===== config.mk =====
export PLATFORM = asap7
export DESIGN_NAME = seq_frame_tx_flat
export DESIGN_NICKNAME = d
export VERILOG_FILES = /design/src/rtl/seq_frame_pkg.sv /design/src/rtl/seq_frame_tx_if.sv /design/src/rtl/seq_frame_tx_piso_shift.sv /design/src/rtl/seq_frame_tx.sv /design/src/flat_wrapper.sv
export SDC_FILE = /design/constraint.sdc
export NUM_CORES = 1
export LEC_CHECK = 0
export BUFFER_PORTS_ARGS = -buffer_cell BUFx2_ASAP7_75t_R
export CORE_ASPECT_RATIO = 0.9
export CORE_MARGIN = 0.5
export CORE_UTILIZATION = 55
export CORNER = TC
export CTS_BUF_LIST = BUFx8_ASAP7_75t_R
export DETAILED_ROUTE_END_ITERATION = 6
export PLACE_DENSITY = 0.76
export SYNTH_ARGS = -nofsm -noshare
export SYNTH_HDL_FRONTEND = slang
export SYNTH_HIERARCHICAL = 1
export SYNTH_MINIMUM_KEEP_SIZE = 0
export SYNTH_SLANG_ARGS = --single-unit

===== constraint.sdc =====
# times in ps, capacitances in fF
create_clock -name clk -period 300 [get_ports clk]
set_clock_uncertainty 15 [all_clocks]
set_input_delay 30 -clock clk [delete_from_list [all_inputs] [get_ports clk]]
set_output_delay 30 -clock clk [all_outputs]
set_load 1 [all_outputs]

===== src/rtl/seq_frame_pkg.sv =====
// seq_frame_pkg
// Definitions shared by the frame transmitter and the "1001" detector path:
// the transmitter state encoding, the default marker definition and frame
// geometry, and a helper that sizes the position counter.
package seq_frame_pkg;

    typedef enum logic [1:0] {
        IDLE = 2'd0,
        SYNC = 2'd1,
        DATA = 2'd2,
        GAP  = 2'd3
    } tx_state_t;

    // One marker definition for both the detector and the transmitter.
    localparam int                    DEF_SYNC_W   = 4;
    localparam logic [DEF_SYNC_W-1:0] DEF_SYNC_PAT = 4'b1001;
    localparam int                    DEF_DATA_W   = 8;
    localparam int                    DEF_GAP_BITS = 2;

    // The counter runs 0..N-1 inside the longest phase. It is never narrower
    // than one bit, even when every phase is a single bit long.
    function automatic int cnt_width(input int a, input int b, input int c);
        int m;
        m = a;
        if (b > m) m = b;
        if (c > m) m = c;
        return (m < 2) ? 1 : $clog2(m);
    endfunction

endpackage


===== src/rtl/seq_frame_tx_if.sv =====
// seq_frame_tx_if
// Producer-side handshake and serial output bundle of seq_frame_tx.
//   load       : producer valid, taken only while ready is high
//   data_in    : payload word, captured on the accepting edge
//   ready      : transmitter idle and able to accept a word
//   dout       : registered serial bit, feeds the detector's din
//   busy       : a frame is currently on dout
//   frame_done : one-cycle pulse on returning to idle after a frame
// master = producer/observer side, slave = transmitter side.
interface seq_frame_tx_if #(
    parameter int DATA_W = seq_frame_pkg::DEF_DATA_W
);
    logic              load;
    logic [DATA_W-1:0] data_in;
    logic              ready;
    logic              dout;
    logic              busy;
    logic              frame_done;

    modport master (
        output load, data_in,
        input  ready, dout, busy, frame_done
    );

    modport slave (
        input  load, data_in,
        output ready, dout, busy, frame_done
    );
endinterface


===== src/rtl/seq_frame_tx_piso_shift.sv =====
// piso_shift
// Parallel-load, MSB-first shift register. The serial output is the MSB
// register itself, so it carries no combinational path from any input.
//   clk    : clock, rising edge
//   reset  : synchronous active-high clear
//   load   : capture par_in (has priority over shift)
//   shift  : move one place towards the MSB, zero filled from the LSB
//   par_in : parallel word
//   msb    : current most-significant bit
module piso_shift #(
    parameter int WIDTH = 12
) (
    input  logic             clk,
    input  logic             reset,
    input  logic             load,
    input  logic             shift,
    input  logic [WIDTH-1:0] par_in,
    output logic             msb
);

    logic [WIDTH-1:0] sr_reg;

    always_ff @(posedge clk) begin
        if (reset) begin
            sr_reg <= '0;
        end else if (load) begin
            sr_reg <= par_in;
        end else if (shift) begin
            sr_reg <= {sr_reg[WIDTH-2:0], 1'b0};
        end
    end

    assign msb = sr_reg[WIDTH-1];

endmodule


===== src/rtl/seq_frame_tx.sv =====
// seq_frame_tx
// Serial frame transmitter for the "1001" detector: each accepted word goes
// out as the marker pattern, then the payload MSB first, then GAP_BITS idle
// zeros. One bit per clock.
//   clk   : single clock, rising edge
//   reset : synchronous active-high reset
//   bus   : seq_frame_tx_if.slave (load/data_in in; ready/dout/busy/frame_done out)
module seq_frame_tx
    import seq_frame_pkg::*;
#(
    parameter int                SYNC_W   = DEF_SYNC_W,
    parameter logic [SYNC_W-1:0] SYNC_PAT = DEF_SYNC_PAT,
    parameter int                DATA_W   = DEF_DATA_W,
    parameter int                GAP_BITS = DEF_GAP_BITS
) (
    input logic           clk,
    input logic           reset,
    seq_frame_tx_if.slave bus
);

    localparam int FRAME_W = SYNC_W + DATA_W;
    localparam int CNT_W   = cnt_width(SYNC_W, DATA_W, GAP_BITS);

    localparam logic [CNT_W-1:0] SYNC_LAST = CNT_W'(SYNC_W - 1);
    localparam logic [CNT_W-1:0] DATA_LAST = CNT_W'(DATA_W - 1);
    localparam logic [CNT_W-1:0] GAP_LAST  = CNT_W'((GAP_BITS > 0) ? GAP_BITS - 1 : 0);

    tx_state_t        state_reg;
    logic [CNT_W-1:0] cnt_reg;
    logic             ready_reg;
    logic             busy_reg;
    logic             done_reg;

    logic             sr_load;
    logic             sr_shift;
    logic             sr_msb;

    // Marker and payload sit in one register. The accepting edge loads it,
    // so its MSB (the first marker bit) is on dout right after that edge.
    // Every SYNC/DATA cycle advances one bit. After SYNC_W+DATA_W shifts
    // only zero fill is left, which gives the gap and idle level for free.
    assign sr_load  = (state_reg == IDLE) && bus.load;
    assign sr_shift = (state_reg == SYNC) || (state_reg == DATA);

    piso_shift #(
        .WIDTH (FRAME_W)
    ) u_shift (
        .clk    (clk),
        .reset  (reset),
        .load   (sr_load),
        .shift  (sr_shift),
        .par_in ({SYNC_PAT, bus.data_in}),
        .msb    (sr_msb)
    );

    // cnt_reg is the index of the bit on dout within the current phase.
    always_ff @(posedge clk) begin
        if (reset) begin
            state_reg <= IDLE;
            cnt_reg   <= '0;
            ready_reg <= 1'b1;
            busy_reg  <= 1'b0;
            done_reg  <= 1'b0;
        end else begin
            done_reg <= 1'b0;
            case (state_reg)
                IDLE: begin
                    if (bus.load) begin
                        state_reg <= SYNC;
                        cnt_reg   <= '0;
                        ready_reg <= 1'b0;
                        busy_reg  <= 1'b1;
                    end
                end
                SYNC: begin
                    if (cnt_reg == SYNC_LAST) begin
                        state_reg <= DATA;
                        cnt_reg   <= '0;
                    end else begin
                        cnt_reg <= cnt_reg + 1'b1;
                    end
                end
                DATA: begin
                    if (cnt_reg == DATA_LAST) begin
                        cnt_reg <= '0;
                        if (GAP_BITS > 0) begin
                            state_reg <= GAP;
                        end else begin
                            state_reg <= IDLE;
                            ready_reg <= 1'b1;
                            busy_reg  <= 1'b0;
                            done_reg  <= 1'b1;
                        end
                    end else begin
                        cnt_reg <= cnt_reg + 1'b1;
                    end
                end
                GAP: begin
                    if (cnt_reg == GAP_LAST) begin
                        state_reg <= IDLE;
                        cnt_reg   <= '0;
                        ready_reg <= 1'b1;
                        busy_reg  <= 1'b0;
                        done_reg  <= 1'b1;
                    end else begin
                        cnt_reg <= cnt_reg + 1'b1;
                    end
                end
                default: begin
                    state_reg <= IDLE;
                end
            endcase
        end
    end

    assign bus.dout       = sr_msb;
    assign bus.ready      = ready_reg;
    assign bus.busy       = busy_reg;
    assign bus.frame_done = done_reg;

endmodule

===== src/flat_wrapper.sv =====
// flat-port wrapper written by rule: the top's interface ports become plain ports
module seq_frame_tx_flat import seq_frame_pkg::*;
#(
    parameter int                SYNC_W   = DEF_SYNC_W,
    parameter logic [SYNC_W-1:0] SYNC_PAT = DEF_SYNC_PAT,
    parameter int                DATA_W   = DEF_DATA_W,
    parameter int                GAP_BITS = DEF_GAP_BITS
)
  (clk, reset, bus_load, bus_data_in, bus_ready, bus_dout, bus_busy, bus_frame_done);
  seq_frame_tx_if #(.DATA_W(DATA_W)) bus_i ();
  input logic clk;
  input logic reset;
  input wire logic [$bits(bus_i.load)-1:0] bus_load;
  input wire logic [$bits(bus_i.data_in)-1:0] bus_data_in;
  output wire logic [$bits(bus_i.ready)-1:0] bus_ready;
  output wire logic [$bits(bus_i.dout)-1:0] bus_dout;
  output wire logic [$bits(bus_i.busy)-1:0] bus_busy;
  output wire logic [$bits(bus_i.frame_done)-1:0] bus_frame_done;
  assign bus_i.load = bus_load;
  assign bus_i.data_in = bus_data_in;
  assign bus_ready = bus_i.ready;
  assign bus_dout = bus_i.dout;
  assign bus_busy = bus_i.busy;
  assign bus_frame_done = bus_i.frame_done;
  seq_frame_tx #(.SYNC_W(SYNC_W), .SYNC_PAT(SYNC_PAT), .DATA_W(DATA_W), .GAP_BITS(GAP_BITS)) u_core (.clk(clk), .reset(reset), .bus(bus_i));
endmodule

; Word level (Yosys, flattened, before mapping)
; Index checks and enable logic that the tools add are counted.
[classes]
n_addsub = 1
eq_ne = 10
muxes = 19
bitwise_logic = 1
reduce_logical = 9
[op_table]
columns = op, count
row1 = $mux 12, 2
row2 = $mux 3, 4
row3 = $pmux 3 s4, 1
row4 = $mux 2, 4
row5 = $pmux 2 s4, 1
row6 = $ne 2x2->1 const B, 3
row7 = $mux 1, 5
row8 = $eq 2x2->1 const B, 2
row9 = $pmux 1 s2, 2
row10 = $reduce_and 4->1, 1
row11 = $reduce_bool 2->1, 2
row12 = $reduce_or 2->1, 2
row13 = $add 3x1->3 const B, 1
row14 = $eq 3x1->1 const B, 1
row15 = $eq 3x2->1 const B, 1
row16 = $eq 3x3->1 const B, 1
row17 = $reduce_and 3->1, 1
row18 = $eq 2x1->1 const B, 1
row19 = $logic_not 2->1, 1
row20 = $ne 2x1->1 const B, 1
row21 = $logic_and 1x1->1, 1
row22 = $logic_or 1x1->1, 1
row23 = $not 1->1, 1
[word_totals]
ff_bits = 20
out_inout_bits = 4

; Longest topological paths before layout
; Gate-level depths: netlist of the first run.
[logic_depth]
depth_word = 4
depth_mapped = 8
mapped_depth_nobuf = 6

; Modules after synthesis
; Netlist of the first run, hierarchy kept.
[by_module_without_submodules]
columns = mod, instances, cells_each, area_per_inst_um2
row1 = piso_shift, 1, 69, 8.996
row2 = seq_frame_tx, 1, 54, 6.430

; Worst setup path after synthesis of the first run
; OpenSTA, ideal clock, no wires.
[synth_timing]
path_kind = register to register
startpoint = reg u_core.state_reg[0]
endpoint = reg u_core.u_shift.sr_reg[9]
arrival_time_ps = 215.3
slack_ps = 49.4
path_stages_with_launch = 8
synth_period_minus_slack_ps = 250.6
path_cell_list = DFFHQNx1 AND2x2 NAND2x1 INVx1 OR2x2 INVx2 BUFx6f AO32x2
[synth_between]
elab_chain_len = 3
[synth_lines]
columns = element, line
row1 = "start, declared", seq_frame_tx.sv:28  ; tx_state_t state_reg;
row2 = "start signal, assigned", seq_frame_tx.sv:59  ; state_reg <= IDLE;
row3 = "start signal, assigned", seq_frame_tx.sv:69  ; state_reg <= SYNC;
row4 = "start signal, assigned", seq_frame_tx.sv:77  ; state_reg <= DATA;
row5 = $logic_not 2->1, seq_frame_tx.sv:42  ; assign sr_load = (state_reg == IDLE) && bus.load;
row6 = $logic_and 1x1->1, seq_frame_tx.sv:42
row7 = via u_core.sr_load, seq_frame_tx.sv:34  ; logic sr_load;
row8 = $reduce_or 2->1 (no source line), --
row9 = "end signal, assigned", seq_frame_tx_piso_shift.sv:27  ; sr_reg <= par_in;
row10 = "end signal, assigned", seq_frame_tx_piso_shift.sv:29  ; sr_reg <= {sr_reg[WIDTH-2:0], 1'b0};
row11 = "end, declared", seq_frame_tx_piso_shift.sv:21  ; logic [WIDTH-1:0] sr_reg;
; The timed path passes the listed nets, and every way through them passes these cells.
; A chain may end at the register's enable or synchronous reset.

; Worst setup path in the final report of the first run
[layout_timing]
startpoint = reg u_core.state_reg[1]
endpoint = reg u_core.u_shift.sr_reg[9]
; Same word-level chain as after synthesis.

==> out/qor.yml, run 1 <==
layout:
  insertedDiodeCount: 0
  num-fill-cells: 148
  finalNonFillerCells: 174
  largest_reg_flops: 12
  fin_nets: 151
  final_cell_mix: "28 x NAND2x1, 20 x DFFHQNx1, 15 x BUFx2"
  final_common_cell: "NAND2x1"
  stdcell_area_um2: 17.4
  syn_to_final_growth_pct: 12.9
  drive_gt1_share_pct: 31.2
job:
  cap_viol_max_count: 0
hold_path:
  worstHoldPathType: "in2reg"
  whs_path_depth: 3
place:
  place_area_um2: 16.8
  place.gp.congestion: 0.528
  hpwl_um: 166
  io_buffer_count: 14
  place_inst: 170
  dp_worst_setup_slack_ps: 42.6
clock_network:
  cts_sinks: 20
  clkLatencyLatePin_ps: 44
  clk_path_buf_depth: 2
  htreeDepth: 1
  clk_pin_slew_ps: 15
  cts-root-buf: "BUFx8"
  tritoncts: "built"
  cts-buffers-inserted: 3
detailed_routing:
  vias: 1036
  wl_m4_um: 12
  drc: 0
  drt-m2-wl_um: 98
  wl_um: 227
  routedWlPerCell_um: 1.30
  m3WireLength_um: 112
  drt_iter0_markers: 13
  viasPerCell: 5.95
  dr.pass1.iters: 2
  ant_nets: 0
logic_synthesis:
  synth_cells: 123
  synth_top_area_share_pct: 37.8
  synthesis.area_um2: 15.4
  yosysSeqAreaShare_pct: 37.8
  synthDistinctLibCells: 30
  syn_avg_cell_area_um2: 0.125
  yosys_warnings: 34
  ys_ff_latch: 20
  synthTopCellsByArea: "DFFHQNx1 38%, NAND2x1 16%, AO32x1 7.6%"
  synth_top_cell_by_area: "DFFHQNx1"
timing:
  tightest_slew_ps: 67.4
  drv_slew: 0
  rsz0062_at_grt: "false"
  finalHoldViolCount: 0
  maxSlewHeadroom_pct: 78.9
  finalCritPeriodShare_pct: 84.8
  layout_setup_ws_ps: 45.6
  fmax_mhz: 3930
  setup_viol: 0
  period_minus_slack_ps: 254
  tns_ps: 0
worst_setup_path:
  critPathKind: "reg2reg"
  worst_setup_path_end_kind: "flip-flop"
  cp_max_fo: 11
  crit_path_start_kind: "flip-flop"
  crit_arrival_ps: 273
  required_ps: 319
  rr_worst_depth: 6
floorplanning:
  ioPinCount: 15
  die-area_um2: 39.7
  core_um2: 26.8
  die_h_um: 6.02
  rows: 18
  floorplan.initialDensity_pct: 57.6
  dieWidth_um: 6.58
global_route:
  top_usage_layer: "M2"
  m3_usage_pct: 14.7
  grt_usage_pct: 7.92
  grt_pass1_wl_um: 397
  grt_max_degree: 14
  m2_usage_pct: 19.2
  grt_pass1_vias: 987
  grt_remaining_overflow: 0
  grt.m4_usage_pct: 2.69
power_and_ir_drop:
  ir_worst_vdd_mv: 4.63
  power_w: 0.000182
  p_per_area_mw_per_mm2: 10400
  power.leakage_nw: 13.6
status:
  status: "finished, final reports clean"
==> critical path: stages, from the launching register on <==
cell,delay (ps)
DFFHQNx1,76
AND2x2,39
NAND2x1,18
INVx1,13
OR2x2,25
INVx2,20
AO32x2,34
==> cell usage after synthesis <==
| cell | count |
|---|---|
| NAND2x1 | 28 |
| DFFHQNx1 | 20 |
| AND2x2 | 12 |
| INVx1 | 12 |
| AO32x1 | 10 |
| NOR2x1 | 4 |
| AOI21x1 | 3 |
| BUFx6f | 3 |
| OR3x1 | 3 |
| OR4x1 | 3 |
| AND5x1 | 2 |
| AO21x1 | 2 |
| BUFx2 | 2 |
| OA21x2 | 2 |
| OR2x2 | 2 |
| AND3x1 | 1 |
| AO22x1 | 1 |
| AO32x2 | 1 |
| AOI22x1 | 1 |
| BUFx12f | 1 |
| BUFx3 | 1 |
| INVx2 | 1 |
| INVx3 | 1 |
| NOR2x2 | 1 |
| OA211x2 | 1 |
| OR5x1 | 1 |
| TIEHIx1 | 1 |
| TIELOx1 | 1 |
| XNOR2x2 | 1 |
| XOR2x2 | 1 |
==> per-stage QoR <==
stage	hold slack (ps)	util [%]
final	2.29	65.1
after CTS	2.61	65.1
after floorplan	9.71	-
after global placement	40.3	62.9
after global routing	3.14	65.1
after detailed placement	40.6	62.9
==> logic make-up after synthesis <==
logic type             synth area share (%)
AND/OR/NAND/NOR                        33.6
AO/OA/AOI/OAI                          15.7
buffers and inverters                  10.3
flip-flops                             37.8
XOR/XNOR                               2.08
other                                 0.567
==> path summary, 6_finish.rpt <==
kind	slack (ps)	to	start
worst max-delay path	46	u_core/u_shift/sr_reg[9]$_SDFFE_PP0P_	u_core/state_reg[1]$_SDFFE_PP0P_
worst min-delay path	2	u_core/cnt_reg[0]$_SDFFE_PP0P_	bus_load
worst max register to register	46	u_core/u_shift/sr_reg[9]$_SDFFE_PP0P_	u_core/state_reg[1]$_SDFFE_PP0P_
worst min register to register	53	u_core/u_shift/sr_reg[0]$_SDFFE_PP0P_	u_core/u_shift/sr_reg[0]$_SDFFE_PP0P_
==> where the power goes <==
group / leakage (nW) / switching, W / internal [W]
registers: 4.49 / 0.00000553 / 0.0000870
clock network: 0.716 / 0.0000238 / 0.0000341
logic: 8.38 / 0.0000159 / 0.0000154
total: 13.6 / 0.0000452 / 0.000137
==> routing by layer <==
metal | part of all wire [%] | vias to the layer above
M4 | 5.3 | 10
M3 | 49 | 41
M6 | 0 | 0
M7 | 0 | -
M2 | 43 | 548
M5 | 1.8 | 0
M1 | - | 437
==> cell type report <==
class | count | area [µm²] | area share (%)
clock buffers | 3 | 0.525 | 3.01
well taps | 36 | 1.05 | 6.03
tie cells | 4 | 0.175 | 1.00
inverters | 14 | 0.656 | 3.77
multi-input cells | 80 | 7.92 | 45.4
repair buffers | 17 | 1.27 | 7.28
flip-flops and latches | 20 | 5.83 | 33.5
==> what timing repair did <==
action	CTS	global route
hold buffers	1	0
setup endpoints to repair	0	0
resized for setup	0	0
hold endpoints to repair	1	0
setup buffers	0	0
Power figures use the tool's default switching activity.
==> run 2: changes to the inputs <==
--- a/config.mk
+++ b/config.mk
@@ -8,7 +8,7 @@
 export BUFFER_PORTS_ARGS = -buffer_cell BUFx2_ASAP7_75t_R
 export CORE_ASPECT_RATIO = 0.9
 export CORE_MARGIN = 0.5
-export CORE_UTILIZATION = 55
+export CORE_UTILIZATION = 53
 export CORNER = TC
 export CTS_BUF_LIST = BUFx8_ASAP7_75t_R
 export DETAILED_ROUTE_END_ITERATION = 6
==> constraint.sdc (replaced) <==
# times in ps, capacitances in fF
create_clock -name clk -period 220 [get_ports clk]
set_clock_uncertainty 15 [all_clocks]
set_input_delay 22 -clock clk [delete_from_list [all_inputs] [get_ports clk]]
set_output_delay 22 -clock clk [all_outputs]
set_load 1 [all_outputs]
==> out/qor.yml, run 2 (synthesis gave the netlist of run 1 again) <==
clock_network:
  cts-root-buf: "BUFx8"
  clk_path_buf_depth: 2  # unchanged
  cts-buffers-inserted: 3  # unchanged
  cts_sinks: 20  # unchanged
  tritoncts: "built"
  htreeDepth: 1  # unchanged
  clk_pin_slew_ps: 16  # about the same
  clkLatencyLatePin_ps: 45  # about the same
layout:
  drive_gt1_share_pct: 45.1  # +14 points
  final_common_cell: "NAND2x1"
  syn_to_final_growth_pct: 29.9
  insertedDiodeCount: 0  # unchanged
  final_cell_mix: "27 x NAND2x1, 24 x BUFx2, 19 x DFFHQNx1"
  fin_nets: 176  # +17%
  largest_reg_flops: 12  # unchanged
  final_util_pct: 73.4  # +8.3 points
  num-fill-cells: 123  # -17%
detailed_routing:
  ant_nets: 0  # unchanged
  viasPerCell: 5.97  # +0.27%
  vias: 1194  # +15%
  dr.pass1.iters: 2  # unchanged
  drc: 0  # unchanged
  routedWlPerCell_um: 1.41  # +7.7%
  drt_iter0_markers: 27  # +14
  wl_um: 281  # +24%
global_route:
  grt_pass1_wl_um: 461  # +16%
  grt_usage_pct: 9.17  # +1.2 points
  grt_max_degree: 14  # unchanged
  grt_remaining_overflow: 0  # unchanged
  grt_pass1_vias: 1140  # +16%
timing:
  fmax_mhz: 4410  # +12%
  timing.hold.ws_ps: 0.115  # -2.18 ps
  period_minus_slack_ps: 227  # -27.8 ps
  tightest_slew_ps: 58.9  # -8.51 ps
  rsz0062_at_grt: "true"
  drv_slew: 0  # unchanged
  maxSlewHeadroom_pct: 81.6  # +2.7 points
  setup_viol: 13  # +13
  finalCritPeriodShare_pct: 103  # +18 points
  tns_ps: -49.1  # -49.1 ps
  layout_setup_ws_ps: -6.62  # -52.2 ps
  finalHoldViolCount: 0  # unchanged
place:
  dp_worst_setup_slack_ps: -19.3  # -61.9 ps
  place.gp.congestion: 0.492  # -6.8%
  hpwl_um: 187  # +13%
  io_buffer_count: 14  # unchanged
worst_setup_path:
  slowest_stage: "DFFHQNx2"
  cp_max_fo: 7  # -4
  crit_path_end: "u_core/state_reg[0]$_SDFFE_PP0P_"
  required_ps: 239  # -80 ps
  crit_path_start_kind: "flip-flop"
  r2r-end: "u_core/state_reg[0]$_SDFFE_PP0P_"
  rr_worst_depth: 4  # -2
  path_cells: "OR4x1 > OA211x2 > OR3x1 > NOR2x2"
  critPathKind: "reg2reg"
  crit_arrival_ps: 245  # -28 ps
  cp-startpoint: "u_core/state_reg[1]$_SDFFE_PP0P_"
  r2r_slack_ps: -7  # -52 ps
  r2r-start: "u_core/state_reg[1]$_SDFFE_PP0P_"
  worst_setup_path_end_kind: "flip-flop"
  max_stage_delay_ps: 75  # about the same
floorplanning:
  core_um2: 27.3  # +2.0%
  die-area_um2: 40.9  # +3.1%
  die_h_um: 6.12  # +1.5%
  ioPinCount: 15  # unchanged
  dieWidth_um: 6.69  # +1.6%
  floorplan.initialDensity_pct: 56.5  # -1.1 points
  rows: 18  # unchanged
status:
  status: "complete, but fails checks"
  violations: "negative setup slack"
power_and_ir_drop:
  power.leakage_nw: 17.2  # +27%
  ir_worst_vdd_mv: 7.79  # +68%
  p_per_area_mw_per_mm2: 13800  # +33%
hold_path:
  worstHoldPathType: "in2reg"
job:
  cap_viol_max_count: 0  # unchanged
-- run 2: power by group --
part	internal, W	switching [W]	total, W
combinational	0.0000284	0.0000266	0.0000550
clock	0.0000616	0.0000360	0.0000976
sequential	0.000118	0.00000637	0.000125
total	0.000209	0.0000689	0.000277
-- run 2: worst min path at each step --
stage                         from  slack [ps]  depth (start not counted)                               endpoint
floorplan                    reset           2                          1  u_core/u_shift/sr_reg[0]$_SDFFE_PP0P_
global placement    bus_data_in[0]          32                          3  u_core/u_shift/sr_reg[0]$_SDFFE_PP0P_
detailed placement           reset          32                          2         u_core/cnt_reg[2]$_SDFFE_PP0P_
CTS                 bus_data_in[1]       0.002                          3  u_core/u_shift/sr_reg[1]$_SDFFE_PP0P_
global route        bus_data_in[2]           1                          3  u_core/u_shift/sr_reg[2]$_SDFFE_PP0P_
finish              bus_data_in[2]         0.1                          3  u_core/u_shift/sr_reg[2]$_SDFFE_PP0P_
-- run 2: final cells by class --
class                           count  area, µm²  share of cell area [%]
Tie cell                            4      0.175                   0.873
Tap cell                           36       1.05                    5.24
Inverter                           14      0.700                    3.49
Timing Repair Buffer               41       3.30                    16.4
Sequential cell                    20       5.85                    29.2
Multi-Input combinational cell     80       8.21                    41.0
Clock buffer                        4      0.700                    3.49
Timing Repair inverter              1     0.0583                   0.291
-- run 2: per-stage QoR --
step,total power [W],cells,cell area (µm²)
after global placement,0.000175,181,17.9
after global routing,0.000283,200,20.0
after CTS,0.000274,197,19.6
after floorplan,0.000168,125,15.6
final,0.000277,200,20.0
after detailed placement,0.000176,181,17.9
-- run 2: layer usage --
layer  vias to the layer above  wire length (µm)  global-route usage, %
M6                           0                 0                      0
M5                           0                 6                   2.89
M2                         637               118                   22.1
M7                           -                 0                      0
M3                          58               137                   18.3
M1                         488                 -                      -
M4                          11                18                   1.60
-- run 2: repair_timing --
item	4_1_cts	5_1_grt
hold buffers	9	1
cloned	1	0
hold endpoints to repair	10	1
setup buffers	2	2
endpoints found under the setup margin	14	15
pin swaps	6	5
resized for setup	5	2
-- run 2: critical path, delay by kind of cell, from the launching register on --
kind	cells	cell delay (ps)
compound gates	1	36
flops	1	75
simple gates	3	88
==> run 3: changes to the inputs <==
--- a/config.mk
+++ b/config.mk
@@ -12,7 +12,9 @@
 export CORNER = TC
 export CTS_BUF_LIST = BUFx8_ASAP7_75t_R
 export DETAILED_ROUTE_END_ITERATION = 6
+export MAX_ROUTING_LAYER = M5
 export PLACE_DENSITY = 0.76
+export SLEW_MARGIN = 10
 export SYNTH_ARGS = -nofsm -noshare
 export SYNTH_HDL_FRONTEND = slang
 export SYNTH_HIERARCHICAL = 1
==> out/qor.yml, run 3 (synthesis gave the netlist of run 1 again) <==
layout:
  syn_to_final_growth_pct: 30.0  # about the same
  final_cell_mix: "27 x NAND2x1, 24 x BUFx2, 19 x DFFHQNx1"
  num-fill-cells: 142  # +15%
  drive_gt1_share_pct: 45.1  # unchanged
  fin_nets: 176  # unchanged
  finalNonFillerCells: 200  # unchanged
  multi_input_area_um2: 8.21  # unchanged
  final_common_cell: "NAND2x1"
  largest_reg_flops: 12  # unchanged
  seq_area_um2: 5.85  # unchanged
  insertedDiodeCount: 0  # unchanged
hold_path:
  hold_start: "bus_data_in[2]"
  worstHoldEndpoint: "u_core/u_shift/sr_reg[2]$_SDFFE_PP0P_"
  worstHoldPathType: "in2reg"
  whs_path_depth: 3  # unchanged
timing:
  fmax_mhz: 4360  # -1.1%
  tns_ps: -88.7  # -39.6 ps
  drv_slew: 0  # unchanged
  finalCritPeriodShare_pct: 104  # +1.1 points
  setup_viol: 13  # unchanged
  finalHoldViolCount: 0  # unchanged
  tightest_slew_ps: 62.4  # +3.55 ps
  rsz0062_at_grt: "true"
  layout_setup_ws_ps: -9.11  # -2.49 ps
  maxSlewHeadroom_pct: 80.5  # -1.1 points
  period_minus_slack_ps: 229  # +2.49 ps
clock_network:
  htreeDepth: 1  # unchanged
  cts_sinks: 20  # unchanged
  clk_path_buf_depth: 2  # unchanged
  cts-buffers-inserted: 3  # unchanged
  clk_pin_slew_ps: 15  # about the same
  tritoncts: "built"
  clkLatencyLatePin_ps: 45  # about the same
  cts-root-buf: "BUFx8"
detailed_routing:
  ant_nets: 0  # unchanged
  viasPerCell: 6.02  # +0.84%
  drt_iter0_markers: 45  # +67%
  dr.pass1.iters: 3  # +1
  vias: 1204  # +0.84%
  routedWlPerCell_um: 1.41  # unchanged
  drc: 0  # unchanged
  wl_um: 281  # unchanged
worst_setup_path:
  rr_worst_depth: 6  # +2
  r2r-end: "u_core/u_shift/sr_reg[9]$_SDFFE_PP0P_"
  cp_max_fo: 7  # unchanged
  r2r-start: "u_core/state_reg[1]$_SDFFE_PP0P_"
  required_ps: 239  # about the same
  critPathKind: "reg2reg"
  worst_setup_path_end_kind: "flip-flop"
  r2r_slack_ps: -9  # -2 ps
  crit_arrival_ps: 248  # +2 ps
  crit_path_start_kind: "flip-flop"
  cp-startpoint: "u_core/state_reg[1]$_SDFFE_PP0P_"
floorplanning:
  core_um2: 27.3  # unchanged
  ioPinCount: 15  # unchanged
  die-area_um2: 40.9  # unchanged
  rows: 18  # unchanged
  die_h_um: 6.12  # unchanged
  dieWidth_um: 6.69  # unchanged
  floorplan.initialDensity_pct: 56.5  # unchanged
place:
  hpwl_um: 188  # +0.48%
  io_buffer_count: 14  # unchanged
  place.gp.congestion: 0.505  # +2.6%
  place_inst: 181  # unchanged
power_and_ir_drop:
  p_comb_share_pct: 19.7  # about the same
  clkPwrFrac_pct: 35.0  # -0.2 points
  internal-power_w: 0.000208  # -0.19%
  ir_worst_vdd_mv: 9.14  # +17%
  p_per_area_mw_per_mm2: 13800  # -0.60%
  seqPwrFrac_pct: 45.3  # +0.3 points
  power.leakage_nw: 17.4  # +0.72%
  p_sw_w: 0.0000678  # -1.6%
  p_sw_share_pct: 24.6  # -0.26 points
status:
  violations: "negative setup slack"
  status: "complete, but fails checks"
global_route:
  grt_remaining_overflow: 0  # unchanged
  grt_usage_pct: 12.3  # +3.1 points
  grt_pass1_vias: 1132  # -0.70%
  grt_max_degree: 14  # unchanged
  grt_pass1_wl_um: 471  # +2.2%
job:
  cap_viol_max_count: 0  # unchanged
[run 3: repair_timing]
| item | CTS | global route |
|---|---|---|
| cloned | 1 | 0 |
| setup buffers | 3 | 1 |
| hold buffers | 10 | 0 |
| endpoints found under the setup margin | 15 | 16 |
| gates resized for setup | 5 | 3 |
| pin swaps | 11 | 2 |
| hold endpoints to repair | 11 | 0 |
[run 3: metrics by stage]
stage          worst slack [ps]  instance area [µm²]  power (W)  util [%]  hold slack (ps)
2_1_floorplan             -16.3                 15.6   0.000168         -             1.71
3_3_place_gp              -15.5                 17.9   0.000175      65.7             32.2
3_5_place_dp              -20.1                 17.9   0.000176      65.7             33.1
4_1_cts                   -4.83                 19.8   0.000275      72.4             1.12
5_1_grt                   -12.5                 20.0   0.000282      73.5             1.65
6_report                  -9.11                 20.0   0.000276      73.5             1.63
[run 3: layout make-up]
| type | instances | area share [%] |
|---|---|---|
| Sequential cell | 20 | 29.2 |
| Timing Repair Buffer | 41 | 16.4 |
| Tie cell | 4 | 0.873 |
| Tap cell | 36 | 5.24 |
| Timing Repair inverter | 1 | 0.291 |
| Clock buffer | 4 | 3.49 |
| Inverter | 14 | 3.56 |
| Multi-Input combinational cell | 80 | 40.9 |
[run 3: routing by layer]
metal  wire length [µm]  part of all wire, %  vias up  track usage [%]
M2                  117                   42      642             22.5
M5                    7                  2.5        0             3.88
M7                    0                    0        -                -
M3                  137                   49       63             18.0
M1                    -                    -      488                -
M4                   17                  6.0       11             2.02
M6                    0                    0        0                -
[run 3: power groups by stage]
stage / logic, W / clock network, W / registers [W]
after floorplan: 0.0000393 / 0 / 0.000129
after global placement: 0.0000474 / 0 / 0.000128
after detailed placement: 0.0000481 / 0 / 0.000128
after CTS: 0.0000529 / 0.0000970 / 0.000125
after global routing: 0.0000569 / 0.000100 / 0.000125
final: 0.0000545 / 0.0000965 / 0.000125
[run 3: worst max path at each step]
stage,end,depth (start not counted)
after floorplan,u_core/u_shift/sr_reg[9]$_SDFFE_PP0P_,7
after global placement,u_core/u_shift/sr_reg[9]$_SDFFE_PP0P_,6
after detailed placement,u_core/u_shift/sr_reg[9]$_SDFFE_PP0P_,6
after CTS,u_core/state_reg[0]$_SDFFE_PP0P_,4
after global routing,u_core/state_reg[0]$_SDFFE_PP0P_,4
final,u_core/u_shift/sr_reg[9]$_SDFFE_PP0P_,6
[run 3: worst max-delay path, stage by stage (launching register included)]
cell,delay [ps]
DFFHQNx2,76
AND2x4,30
NAND2x2,14
INVx2,10
OR2x2,28
INVx3,14
AO32x2,28
